$ cat src/rtl/ahb_pkg.sv
// Shared AHB-Lite encodings and helpers for the interconnect slice.
package ahb_pkg;

  localparam logic [1:0] HTRANS_IDLE   = 2'b00;
  localparam logic [1:0] HTRANS_BUSY   = 2'b01;
  localparam logic [1:0] HTRANS_NONSEQ = 2'b10;
  localparam logic [1:0] HTRANS_SEQ    = 2'b11;

  localparam logic HRESP_OKAY  = 1'b0;
  localparam logic HRESP_ERROR = 1'b1;

  typedef enum logic [1:0] {
    DS_IDLE = 2'd0,
    DS_ERR1 = 2'd1,
    DS_ERR2 = 2'd2
  } ds_state_t;

  function automatic int clog2(input int v);
    int r;
    r = 0;
    for (int i = 0; i < 31; i++)
      if ((1 << i) < v) r = i + 1;
    return r;
  endfunction

endpackage

$ cat src/rtl/ahb_ic_default_slave.sv
// Default slave: two-cycle ERROR for unmapped transfers.
// HREADY_TIMEOUT_EN adds a watchdog trigger into the same sequence.
module ahb_ic_default_slave
  import ahb_pkg::*;
(
  input  logic clk,
  input  logic rst_n,
  input  logic hready,
  input  logic unmapped,
  input  logic trans_active,
`ifdef HREADY_TIMEOUT_EN
  input  logic timeout_trig,
`endif
  output logic ds_hready,
  output logic ds_hresp,
  output logic ds_busy
);

  ds_state_t state;

  assign ds_busy = (state != DS_IDLE);

  always_ff @(posedge clk or negedge rst_n) begin
    if (!rst_n) begin
      state     <= DS_IDLE;
      ds_hready <= 1'b1;
      ds_hresp  <= HRESP_OKAY;
    end else begin
      unique case (state)
        DS_IDLE: begin
          if (hready && unmapped && trans_active) begin
            state     <= DS_ERR1;
            ds_hready <= 1'b0;
            ds_hresp  <= HRESP_ERROR;
          end
`ifdef HREADY_TIMEOUT_EN
          else if (timeout_trig) begin
            state     <= DS_ERR1;
            ds_hready <= 1'b0;
            ds_hresp  <= HRESP_ERROR;
          end
`endif
        end
        DS_ERR1: begin
          state     <= DS_ERR2;
          ds_hready <= 1'b1;
          ds_hresp  <= HRESP_ERROR;
        end
        DS_ERR2: begin
          if (unmapped && trans_active) begin
            state     <= DS_ERR1;
            ds_hready <= 1'b0;
            ds_hresp  <= HRESP_ERROR;
          end else begin
            state     <= DS_IDLE;
            ds_hready <= 1'b1;
            ds_hresp  <= HRESP_OKAY;
          end
        end
        default: begin
          state     <= DS_IDLE;
          ds_hready <= 1'b1;
          ds_hresp  <= HRESP_OKAY;
        end
      endcase
    end
  end

endmodule

$ cat src/rtl/ahb_interconnect_n.sv
// Single-master AHB-Lite interconnect: decode, response mux, default slave.
// Optional HREADY_TIMEOUT_EN aborts stalled slaves after TIMEOUT_CYCLES.
module ahb_interconnect_n
  import ahb_pkg::*;
#(
  parameter int NUM_SLAVES = 4,
  parameter int ADDR_W = 32,
  parameter int DATA_W = 32,
  parameter logic [NUM_SLAVES*ADDR_W-1:0] BASE_ADDRS =
    {32'h4000_0000, 32'h2000_0000, 32'h1000_0000, 32'h0000_0000},
  parameter logic [NUM_SLAVES*ADDR_W-1:0] ADDR_MASKS =
    {4{32'hF000_0000}},
  parameter int TIMEOUT_CYCLES = 256
) (
  input  logic                         in_HCLK,
  input  logic                         in_HRESET,
  input  logic [ADDR_W-1:0]            in_HADDR,
  input  logic [1:0]                   in_HTRANS,
  input  logic                         in_HWRITE,
  output logic [NUM_SLAVES-1:0]        out_HSEL,
  input  logic [NUM_SLAVES-1:0]        in_HREADY_S,
  input  logic [NUM_SLAVES-1:0]        in_HRESP_S,
  input  logic [NUM_SLAVES*DATA_W-1:0] in_HRDATA_S,
  output logic                         out_HREADY,
  output logic                         out_HRESP,
  output logic [DATA_W-1:0]            out_HRDATA,
  output logic                         out_timeout
);

  localparam int SEL_W = clog2(NUM_SLAVES + 1);
  localparam logic [SEL_W-1:0] DEF_SEL = SEL_W'(NUM_SLAVES);

  logic [SEL_W-1:0]  win;
  logic [SEL_W-1:0]  dsel;
  logic              found;
  logic              unmapped;
  logic              ds_hready;
  logic              ds_hresp;
  logic              ds_busy;
  logic              sel_hready;
  logic              sel_hresp;
  logic [DATA_W-1:0] sel_hrdata;
  logic              use_ds;
  logic              unused_ok;

  assign unused_ok = ^{in_HWRITE, in_HTRANS[0]};

  // Lowest index wins when regions overlap.
  always_comb begin
    out_HSEL = '0;
    win      = DEF_SEL;
    found    = 1'b0;
    for (int i = 0; i < NUM_SLAVES; i++) begin
      if (!found &&
          ((in_HADDR & ADDR_MASKS[i*ADDR_W +: ADDR_W]) ==
           (BASE_ADDRS[i*ADDR_W +: ADDR_W] &
            ADDR_MASKS[i*ADDR_W +: ADDR_W]))) begin
        found       = 1'b1;
        win         = SEL_W'(i);
        out_HSEL[i] = 1'b1;
      end
    end
  end

  assign unmapped = !found;

  always_ff @(posedge in_HCLK or negedge in_HRESET) begin
    if (!in_HRESET) dsel <= DEF_SEL;
    else if (out_HREADY) dsel <= win;
  end

  always_comb begin
    sel_hready = 1'b1;
    sel_hresp  = HRESP_OKAY;
    sel_hrdata = '0;
    for (int i = 0; i < NUM_SLAVES; i++) begin
      if (dsel == SEL_W'(i)) begin
        sel_hready = in_HREADY_S[i];
        sel_hresp  = in_HRESP_S[i];
        sel_hrdata = in_HRDATA_S[i*DATA_W +: DATA_W];
      end
    end
  end

  // An active error sequence owns the bus even over a stalled slave.
  assign use_ds     = ds_busy || (dsel == DEF_SEL);
  assign out_HREADY = use_ds ? ds_hready : sel_hready;
  assign out_HRESP  = use_ds ? ds_hresp : sel_hresp;
  assign out_HRDATA = use_ds ? '0 : sel_hrdata;

`ifdef HREADY_TIMEOUT_EN
  localparam int CNT_W = clog2(TIMEOUT_CYCLES + 1);

  logic [CNT_W-1:0] to_cnt;
  logic             stall;
  logic             to_trig;

  assign stall   = !use_ds && !sel_hready;
  assign to_trig = stall &&
                   (to_cnt == CNT_W'(TIMEOUT_CYCLES - 1));

  always_ff @(posedge in_HCLK or negedge in_HRESET) begin
    if (!in_HRESET) begin
      to_cnt      <= '0;
      out_timeout <= 1'b0;
    end else begin
      out_timeout <= to_trig;
      if (stall && !to_trig) to_cnt <= to_cnt + 1'b1;
      else to_cnt <= '0;
    end
  end
`else
  assign out_timeout = 1'b0;
`endif

  ahb_ic_default_slave u_def (
    .clk          (in_HCLK),
    .rst_n        (in_HRESET),
    .hready       (out_HREADY),
    .unmapped     (unmapped),
    .trans_active (in_HTRANS[1]),
`ifdef HREADY_TIMEOUT_EN
    .timeout_trig (to_trig),
`endif
    .ds_hready    (ds_hready),
    .ds_hresp     (ds_hresp),
    .ds_busy      (ds_busy)
  );

endmodule

$ cat config.mk
export PLATFORM = ihp-sg13g2
export DESIGN_NAME = ahb_interconnect_n
export DESIGN_NICKNAME = d
export VERILOG_FILES = /design/src/rtl/ahb_pkg.sv /design/src/rtl/ahb_ic_default_slave.sv /design/src/rtl/ahb_interconnect_n.sv
export SDC_FILE = /design/constraint.sdc
export NUM_CORES = 1
export LEC_CHECK = 0
export BUFFER_PORTS_ARGS = -buffer_cell sg13g2_buf_2
export CAP_MARGIN = 30
export CORE_MARGIN = 22
export CORE_UTILIZATION = 35
export CTS_CLUSTER_DIAMETER = 40
export CTS_CLUSTER_SIZE = 4
export DETAILED_ROUTE_END_ITERATION = 6
export PLACE_DENSITY = 0.83
export SLEW_MARGIN = 30
export SYNTH_ARGS = -nofsm -noshare
export SYNTH_HDL_FRONTEND = slang
export SYNTH_SLANG_ARGS = --single-unit
$ cat constraint.sdc
create_clock -name in_HCLK -period 1.33 [get_ports in_HCLK]
set_input_delay 0.0665 -clock in_HCLK [delete_from_list [all_inputs] [get_ports in_HCLK]]
set_output_delay 0.0665 -clock in_HCLK [all_outputs]
set_load 0.03 [all_outputs]
==> results.sh, run 1 <==
export IMPL_cts_resized_gates=1
export IMPL_fp_coreArea_um2=7030
export IMPL_layout_commonest_cell="buf_2"
export IMPL_fin_hold_ws_ns=0.144
export IMPL_cts_made_buffers=3
export IMPL_reg2reg_from="dsel[0]"
export IMPL_fin_setup_tns_ns=0
export IMPL_rows=22
export IMPL_clk_pin_slew_ns=0.03
export IMPL_timing_reg2reg_setup_slack_ns=0.20
export IMPL_maxCapViolCount=0
export IMPL_syn_num_nets=297
export IMPL_synth_area_um2=2520
export IMPL_cp_start_kind="register"
export IMPL_maxSlewViolCount=0
export IMPL_setup_viol=0
export IMPL_antenna_left=0
export IMPL_grt_pass1_vias=1718
export IMPL_antenna_found_initial=0
export IMPL_place_gp_congestion=0.598
export IMPL_dieArea_um2=16600
export IMPL_end_kind="output pin"
export IMPL_pin_count=212
export IMPL_status="completed"
export IMPL_finClkSkew_ns=0.000134
export IMPL_synth_top_area_cell="mux4_1"
export IMPL_wire_per_inst_um=33.4
export IMPL_clock_path_buffers=2
export IMPL_dieHeight_um=129
export IMPL_rsz0062_at_grt="false"
export IMPL_grt_ovfl_total=0
export IMPL_start_util_pct=35.9
export IMPL_final_hold_viol_count=0
export IMPL_drt_wl_total_um=10500
export IMPL_grt_pass1_wl_um=13800
export IMPL_ys_types=24
export IMPL_fin_area_um2=4230
export IMPL_drtPass1Iterations=4
export IMPL_h_tree_depth=1
export IMPL_crit_arrival_ns=1.16
export IMPL_worstPathRequired_ns=1.26
export IMPL_drcViolationCount=0
export IMPL_cts_sinks=7
export IMPL_r2r_cells=4
export IMPL_cts_tree="done"
export IMPL_postCtsSetupRepairBufs=0
export IMPL_power_uw=3160
export IMPL_power_density_nw_per_um2=747
export IMPL_die_x_um=129
export IMPL_n_antenna_cell=0
export IMPL_clock_latency_ns=0.16
export IMPL_hold_buffers=0
export IMPL_synth_cells=124
export IMPL_dp_hpwl_um=9520
export IMPL_post_synth_main_area_contributors="mux4_1 (51%), dfrbpq_1 (14%), nor2b_1 (13%)"
export IMPL_hp_class="in2async"
export IMPL_crit_type="reg2out"
export IMPL_leakage_uw=0.211
export IMPL_drt_iter0_markers=55
export IMPL_io_buffer_count=180
export IMPL_grt_max_degree=9
export IMPL_ir_drop_mv=7.91
export IMPL_drive_gt1_share_pct=63.6
export IMPL_tightest_slew_ns=0.225
export IMPL_period_share_pct=91.9
export IMPL_viasPerCell=5.21
export IMPL_worstPathMaxFanout=8
export IMPL_ys_warn_count=1
export IMPL_num_tap_cells=0
export IMPL_post_route_util_pct=60.3
export IMPL_area_delta_synth_final_pct=67.7
export IMPL_max_clock_freq_mhz=818
export IMPL_vias=1632
export IMPL_drv_fanout=0
export IMPL_layout_min_cycle_time_ns=1.22
export IMPL_nFillCells=371
export IMPL_final_cell_mix="buf_2 (184), nor2b_1 (35), mux4_1 (34), buf_1 (8), inv_1 (7)"
export IMPL_maxSlewHeadroom_pct=91.0
export IMPL_r2r_end="dsel[1]"
export IMPL_synth_top_area_share_pct=51.3
export IMPL_synth_seq_cells=7
export IMPL_placed_area_um2=4170
export IMPL_track_usage_pct=7.95
export IMPL_synth_avg_cell_area_um2=20.4
export IMPL_ys_seq_area_share_pct=13.6
export IMPL_nets=487
export IMPL_clockRootBuffer="buf_4"
==> area by class of cell <==
class                           instances  area, um2  share of cell area [%]
Timing Repair Buffer                  198       1840                    43.5
Multi-Input combinational cell         97       1960                    46.2
Clock inverter                          1       5.44                   0.129
Clock buffer                            3       43.5                    1.03
Sequential cell                         7        345                    8.14
Tie cell                                1       7.26                   0.171
Inverter                                6       32.7                   0.772
==> cells by family (layout without fill, tap and decap cells) <==
kind of cell | after synthesis | after routing | synth area share (%)
simple gates | 51 | 51 | 19.3
flops | 7 | 7 | 13.6
buf+inv | 19 | 208 | 8.84
xor+xnor | 2 | 2 | 1.15
mux | 37 | 37 | 53.5
other cells | 1 | 1 | 0.288
compound gates | 7 | 7 | 3.31
==> state kept, by name (all words and copies together) (netlist names) <==
name             cells
dsel                 3
u_def.ds_hready      1
u_def.ds_hresp       1
u_def.state          2
==> where the power goes <==
group	internal (uW)	total (uW)	switching, uW
clock network	84.4	131	46.2
logic	1490	2530	1040
registers	413	505	92.1
total	1990	3160	1170
==> Yosys cell counts <==
master	count
buf_1	7
a21o_1	4
mux4_1	34
nor2b_1	35
nor4_2	2
a21oi_1	1
nor2_1	3
tielo	1
and2_1	1
buf_4	1
nor4_1	4
nand2b_1	1
or2_1	1
nand2_1	1
buf_2	1
o21ai_1	1
inv_1	6
mux2_1	3
dfrbpq_1	7
nor3_1	3
buf_16	1
xnor2_1	2
a21o_2	1
buf_8	3
==> worst max-delay path, cell delays in order, from the launching register on <==
cell	delay [ns]
dfrbpq_1	0.28
buf_4	0.19
mux4_1	0.24
nor2b_1	0.08
a21o_1	0.10
buf_2	0.11
==> per-layer routing <==
metal	GRT usage [%]	vias up	part of all wire (%)	routed length (um)
Metal2	21.3	710	54	5670
Metal1	-	900	-	-
Metal5	0	-	0	0
Metal4	0	0	0.71	74
Metal3	11.7	22	45	4720
==> worst max-delay path by stage <==
stage / startpoint / endpoint / cells after the start
2_1_floorplan: dsel[0] / dsel[0] / 5
3_3_place_gp: dsel[1] / out_HRDATA[31] / 5
3_5_place_dp: dsel[1] / out_HRDATA[11] / 5
4_1_cts: dsel[0] / out_HRDATA[4] / 5
5_1_grt: dsel[0] / out_HREADY / 5
6_report: dsel[0] / out_HRESP / 5
==> stage by stage <==
stage	setup slack, ns	cells
after detailed placement	0.165	309
after global routing	0.00733	313
after CTS	0.00465	313
final	0.107	313
after floorplan	0.298	124
after global placement	0.179	309
Power figures use the tool's default switching activity.
==> run 2, diff against run 1 <==
--- a/config.mk
+++ b/config.mk
@@ -9,6 +9,7 @@
 export CAP_MARGIN = 30
 export CORE_MARGIN = 22
 export CORE_UTILIZATION = 35
+export CTS_BUF_LIST = sg13g2_buf_8
 export CTS_CLUSTER_DIAMETER = 40
 export CTS_CLUSTER_SIZE = 4
 export DETAILED_ROUTE_END_ITERATION = 6
==> run 2 against run 1 <==
  * Worst setup slack improved by 0.0073 ns
  * Routed wire length increased by 0.32%
  * First-iteration DRC count increased by 1.8%
  * Die area unchanged
  * Sequential share of layout area about the same
  * Via count increased by 0.49%
  * Critical path depth unchanged
  * Flip-flop and latch count unchanged
  * Global-route usage unchanged
  * Largest cell class unchanged
==> results.sh, run 2 (synthesis results as in run 1) <==
export IMPL_slowest_stage="dfrbpq_1"
export IMPL_power_density_nw_per_um2=764
export IMPL_rsz0062_at_grt="false"
export IMPL_placed_area_um2=4170
export IMPL_nets=487
export IMPL_fin_area_um2=4250
export IMPL_setup_viol=0
export IMPL_leakage_uw=0.211
export IMPL_dp_hpwl_um=9520
export IMPL_fp_coreArea_um2=7030
export IMPL_vias=1640
export IMPL_reg2reg_from="dsel[0]"
export IMPL_area_delta_synth_final_pct=68.4
export IMPL_wire_per_inst_um=33.5
export IMPL_num_tap_cells=0
export IMPL_drv_fanout=0
export IMPL_final_cell_mix="buf_2 (185), nor2b_1 (35), mux4_1 (34), buf_1 (8), inv_1 (7)"
export IMPL_worstPathRequired_ns=1.26
export IMPL_multi_input_area_um2=1950
export IMPL_end_kind="output pin"
export IMPL_h_tree_depth=1
export IMPL_n_antenna_cell=0
export IMPL_rows=22
export IMPL_largest_reg_flops=3
export IMPL_ir_drop_mv=7.52
export IMPL_hp_class="in2async"
export IMPL_dp_cells=309
export IMPL_r2r_end="dsel[1]"
export IMPL_drive_gt1_share_pct=63.3
export IMPL_cp_endpoint="out_HRESP"
export IMPL_antenna_found_initial=0
export IMPL_grt_pass1_wl_um=13800
export IMPL_crit_arrival_ns=1.15
export IMPL_path_cells="buf_2 -> mux4_1 -> nor2b_1 -> a21o_1 -> buf_2"
export IMPL_antenna_left=0
export IMPL_seqCellArea_um2=345
export IMPL_grt_ovfl_total=0
export IMPL_final_cells=313
export IMPL_tightest_slew_ns=0.225
export IMPL_cp_startpoint="dsel[0]"
export IMPL_hold_buffers=0
export IMPL_postCtsSetupRepairBufs=0
export IMPL_maxSlewViolCount=0
export IMPL_clock_path_buffers=2
export IMPL_clk_pin_slew_ns=0.02
export IMPL_grt_max_degree=9
export IMPL_start_util_pct=35.9
export IMPL_viasPerCell=5.24
export IMPL_drt_iter0_markers=56
export IMPL_crit_family="buffers and inverters"
export IMPL_layout_commonest_cell="buf_2"
export IMPL_clock_latency_ns=0.12
export IMPL_status="completed"
export IMPL_io_buffer_count=180
export IMPL_crit_type="reg2out"
export IMPL_post_place_ws_ns=0.165
export IMPL_final_hold_viol_count=0
export IMPL_maxCapViolCount=0
export IMPL_clockRootBuffer="buf_8"
export IMPL_crit_buf_inv=2
export IMPL_fin_setup_tns_ns=0
export IMPL_max_clock_freq_mhz=823
export IMPL_fin_hold_ws_ns=0.185
export IMPL_track_usage_pct=7.95
export IMPL_drt_wl_total_um=10500
export IMPL_drtPass1Iterations=4
export IMPL_place_gp_congestion=0.598
export IMPL_pin_count=212
export IMPL_layout_min_cycle_time_ns=1.22
export IMPL_cts_made_buffers=3
export IMPL_crit_top_cell="buf_2"
export IMPL_finClkSkew_ns=0.000332
export IMPL_period_share_pct=91.4
export IMPL_worstPathMaxFanout=8
export IMPL_r2r_cells=4
export IMPL_drcViolationCount=0
export IMPL_top_register="dsel"
export IMPL_grt_pass1_vias=1718
export IMPL_dieHeight_um=129
export IMPL_layout_setup_ws_ns=0.115
export IMPL_cpPeakStageDelay_ns=0.27
export IMPL_timing_reg2reg_setup_slack_ns=0.20
export IMPL_cts_tree="done"
export IMPL_path_depth=5
export IMPL_largestRegisters="dsel x3, u_def.state x2"
export IMPL_nFillCells=370
export IMPL_maxSlewHeadroom_pct=91.0
export IMPL_cts_sinks=7
export IMPL_dieArea_um2=16600
export IMPL_cp_start_kind="register"
export IMPL_die_x_um=129
==> run 2: cell type report <==
| type | instances | share of cell area, % |
|---|---|---|
| Tie cell | 1 | 0.171 |
| Sequential cell | 7 | 8.11 |
| Multi-Input combinational cell | 97 | 46.0 |
| Timing Repair Buffer | 198 | 43.2 |
| Clock buffer | 3 | 1.66 |
| Inverter | 6 | 0.768 |
| Clock inverter | 1 | 0.128 |
==> run 2: metal layers <==
layer   share of wire [%]  GRT usage (%)  wire length [um]
Metal5                  0              0                 0
Metal4               0.62              0                65
Metal3                 45           11.7              4740
Metal2                 54           21.3              5690
==> run 2: what timing repair did <==
item,in CTS,in global routing
endpoints found under the hold margin,0,0
gates resized for setup,0,4
endpoints found under the setup margin,0,7
==> run 2: power breakdown <==
part | internal, uW | switching [uW]
sequential | 413 | 89.3
clock | 168 | 58.3
combinational | 1480 | 1040
==> run 2: how the worst min path moves through the flow <==
stage,depth (start not counted),slack [ns],startpoint,end
finish,1,0.18,in_HRESET,u_def.state[0]
global route,1,0.18,in_HRESET,u_def.state[0]
CTS,1,0.18,in_HRESET,u_def.state[0]
detailed placement,1,0.30,in_HRESET,u_def.state[1]
global placement,1,0.30,in_HRESET,u_def.state[1]
floorplan,0,0.16,in_HRESET,dsel[0]
==> run 2: metrics by stage <==
step / total power, uW / util, %
after floorplan: 2410 / -
after global placement: 2990 / 59.3
after detailed placement: 3020 / 59.3
after CTS: 3250 / 60.4
after global routing: 3400 / 60.5
final: 3250 / 60.5
==> run 3, diff against run 2 <==
--- a/config.mk
+++ b/config.mk
@@ -8,12 +8,12 @@
 export BUFFER_PORTS_ARGS = -buffer_cell sg13g2_buf_2
 export CAP_MARGIN = 30
 export CORE_MARGIN = 22
-export CORE_UTILIZATION = 35
+export CORE_UTILIZATION = 38
 export CTS_BUF_LIST = sg13g2_buf_8
 export CTS_CLUSTER_DIAMETER = 40
 export CTS_CLUSTER_SIZE = 4
 export DETAILED_ROUTE_END_ITERATION = 6
-export PLACE_DENSITY = 0.83
+export PLACE_DENSITY = 0.89
 export SLEW_MARGIN = 30
 export SYNTH_ARGS = -nofsm -noshare
 export SYNTH_HDL_FRONTEND = slang
==> constraint.sdc (replaced) <==
create_clock -name in_HCLK -period 1.6 [get_ports in_HCLK]
set_input_delay 0.08 -clock in_HCLK [delete_from_list [all_inputs] [get_ports in_HCLK]]
set_output_delay 0.08 -clock in_HCLK [all_outputs]
set_load 0.03 [all_outputs]
==> run 3 against run 2 <==
  * Flip-flop and latch count is the same
  * Critical path depth stayed put
  * Routed wire length down 4.1%
  * Die area decreased by 5.2%
  * Utilization increased by 4.5 points
  * Largest power group unchanged
==> results.sh, run 3 (synthesis results as in run 1) <==
export IMPL_status="completed"
export IMPL_die_x_um=125
export IMPL_setup_viol=0
export IMPL_routed_top_layer="Metal4"
export IMPL_layout_min_cycle_time_ns=1.35
export IMPL_final_hold_viol_count=0
export IMPL_final_cell_mix="buf_2 (183), nor2b_1 (35), mux4_1 (34), buf_1 (11)"
export IMPL_wire_per_inst_um=32.4
export IMPL_layout_commonest_cell="buf_2"
export IMPL_maxCapViolCount=0
export IMPL_cpPeakStageDelay_ns=0.29
export IMPL_power_density_nw_per_um2=629
export IMPL_rsz0062_at_grt="false"
export IMPL_h_tree_depth=1
export IMPL_track_usage_pct=8.26
export IMPL_metal3WireLength_um=4670
export IMPL_p_switching_uw=958
export IMPL_drt_iter0_markers=57
export IMPL_cp_startpoint="dsel[0]"
export IMPL_slowest_stage="mux4_1"
export IMPL_drtPass1Iterations=4
export IMPL_crit_type="reg2out"
export IMPL_max_clock_freq_mhz=741
export IMPL_power_frac_comb_pct=77.3
export IMPL_final_cells=311
export IMPL_drv_fanout=0
export IMPL_grt_pass1_vias=1646
export IMPL_crit_arrival_ns=1.27
export IMPL_drt_metal2_wl_um=5340
export IMPL_num_tap_cells=0
export IMPL_fin_hold_ws_ns=0.192
export IMPL_grt_ovfl_total=0
export IMPL_internal_power_uw=1680
export IMPL_clk_pin_slew_ns=0.02
export IMPL_drive_gt1_share_pct=61.4
export IMPL_grt_pass1_wl_um=13700
export IMPL_r2r_end="dsel[1]"
export IMPL_grt_max_degree=9
export IMPL_io_buffer_count=180
export IMPL_worstPathRequired_ns=1.52
export IMPL_drt_wl_total_um=10100
export IMPL_place_gp_congestion=0.674
export IMPL_pin_count=212
export IMPL_area_delta_synth_final_pct=65.9
export IMPL_n_antenna_cell=0
export IMPL_cts_made_buffers=3
export IMPL_drcViolationCount=0
export IMPL_cp_start_kind="register"
export IMPL_tightest_slew_ns=0.264
export IMPL_power_uw=2630
export IMPL_cts_sinks=7
export IMPL_clockRootBuffer="buf_8"
export IMPL_vias=1553
export IMPL_hold_buffers=0
export IMPL_start_util_pct=39.2
export IMPL_dr_wl_metal4_um=57
export IMPL_fp_coreArea_um2=6440
export IMPL_top_register="dsel"
export IMPL_largest_reg_flops=3
export IMPL_fin_setup_tns_ns=0
export IMPL_dieHeight_um=125
export IMPL_antenna_found_initial=0
export IMPL_hp_class="in2async"
export IMPL_dp_hpwl_um=9260
export IMPL_reg2reg_from="dsel[0]"
export IMPL_maxSlewHeadroom_pct=89.5
export IMPL_finClkSkew_ns=0.000255
export IMPL_dp_cells=307
export IMPL_nets=485
export IMPL_cp_endpoint="out_HRESP"
export IMPL_cts_tree="done"
export IMPL_antenna_left=0
export IMPL_period_share_pct=84.4
export IMPL_largestRegisters="dsel x3, u_def.state x2"
export IMPL_path_cells="buf_1 -> mux4_1 -> nor2b_1 -> a21o_1 -> buf_2"
export IMPL_dieArea_um2=15700
export IMPL_worstPathMaxFanout=8
export IMPL_cts_resized_gates=0
export IMPL_end_kind="output pin"
export IMPL_p_clk_share_pct=7.1
export IMPL_postCtsSetupRepairBufs=0
export IMPL_timing_reg2reg_setup_slack_ns=0.48
export IMPL_pwr_share_seq_pct=15.6
export IMPL_rows=21
export IMPL_viasPerCell=4.99
export IMPL_sw_frac_of_total_pct=36.4
export IMPL_ir_drop_mv=4.81
export IMPL_leakage_uw=0.176
export IMPL_clock_latency_ns=0.12
export IMPL_clock_path_buffers=2
export IMPL_maxSlewViolCount=0
export IMPL_r2r_cells=4
-- run 3: cell types whose count changed in the layout (fill, tap and decap cells not counted) --
cell | previous run | this run
buf_1 | 8 | 11
dfrbpq_2 | 1 | 0
dfrbpq_1 | 6 | 7
buf_4 | 2 | 1
nand2_1 | 0 | 1
buf_8 | 6 | 4
nand2_2 | 1 | 0
buf_2 | 185 | 183
-- run 3: stage by stage --
stage	utilization [%]	instance area, um2	setup slack (ns)
4_1_cts	65.0	4190	0.235
2_1_floorplan	-	2520	0.568
3_5_place_dp	63.8	4110	0.372
5_1_grt	65.0	4190	0.165
3_3_place_gp	63.8	4110	0.398
6_report	65.0	4190	0.250
-- run 3: layer usage --
layer | track usage, % | vias to the layer above
Metal4 | 0 | 0
Metal3 | 13.3 | 7
Metal5 | 0 | -
Metal2 | 20.7 | 652
Metal1 | - | 894
-- run 3: worst min path at each step --
stage                   start        endpoint  slack, ns  cells after the start
2_1_floorplan       in_HRESET         dsel[0]       0.18                      0
3_3_place_gp   u_def.state[1]  u_def.state[1]       0.30                      1
3_5_place_dp        in_HRESET  u_def.state[0]       0.32                      1
4_1_cts             in_HRESET         dsel[2]       0.19                      1
5_1_grt             in_HRESET         dsel[0]       0.19                      1
6_report            in_HRESET         dsel[2]       0.19                      1
-- run 3: area by class of cell --
type,count,area (um2)
sequential,7,343
clock inverter,1,5.44
clock buffer,3,70.8
fill,333,2250
timing repair buffer,196,1780
inverter,6,32.7
multi-input combinational,97,1950
tie,1,7.26
-- run 3: worst max-delay path, delay by kind of cell (launching register included) --
kind	cells	cell delay (ns)
buffers and inverters	2	0.39
multiplexers	1	0.29
flip-flops	1	0.27
AO/OA/AOI/OAI	1	0.11
AND/OR/NAND/NOR	1	0.08
-- run 3: power by group through the flow --
stage,combinational [uW],clock (uW),sequential (uW)
2_1_floorplan,1630,0,375
3_3_place_gp,2020,0,414
3_5_place_dp,2040,0,415
4_1_cts,2040,188,415
5_1_grt,2140,196,422
6_report,2040,186,412
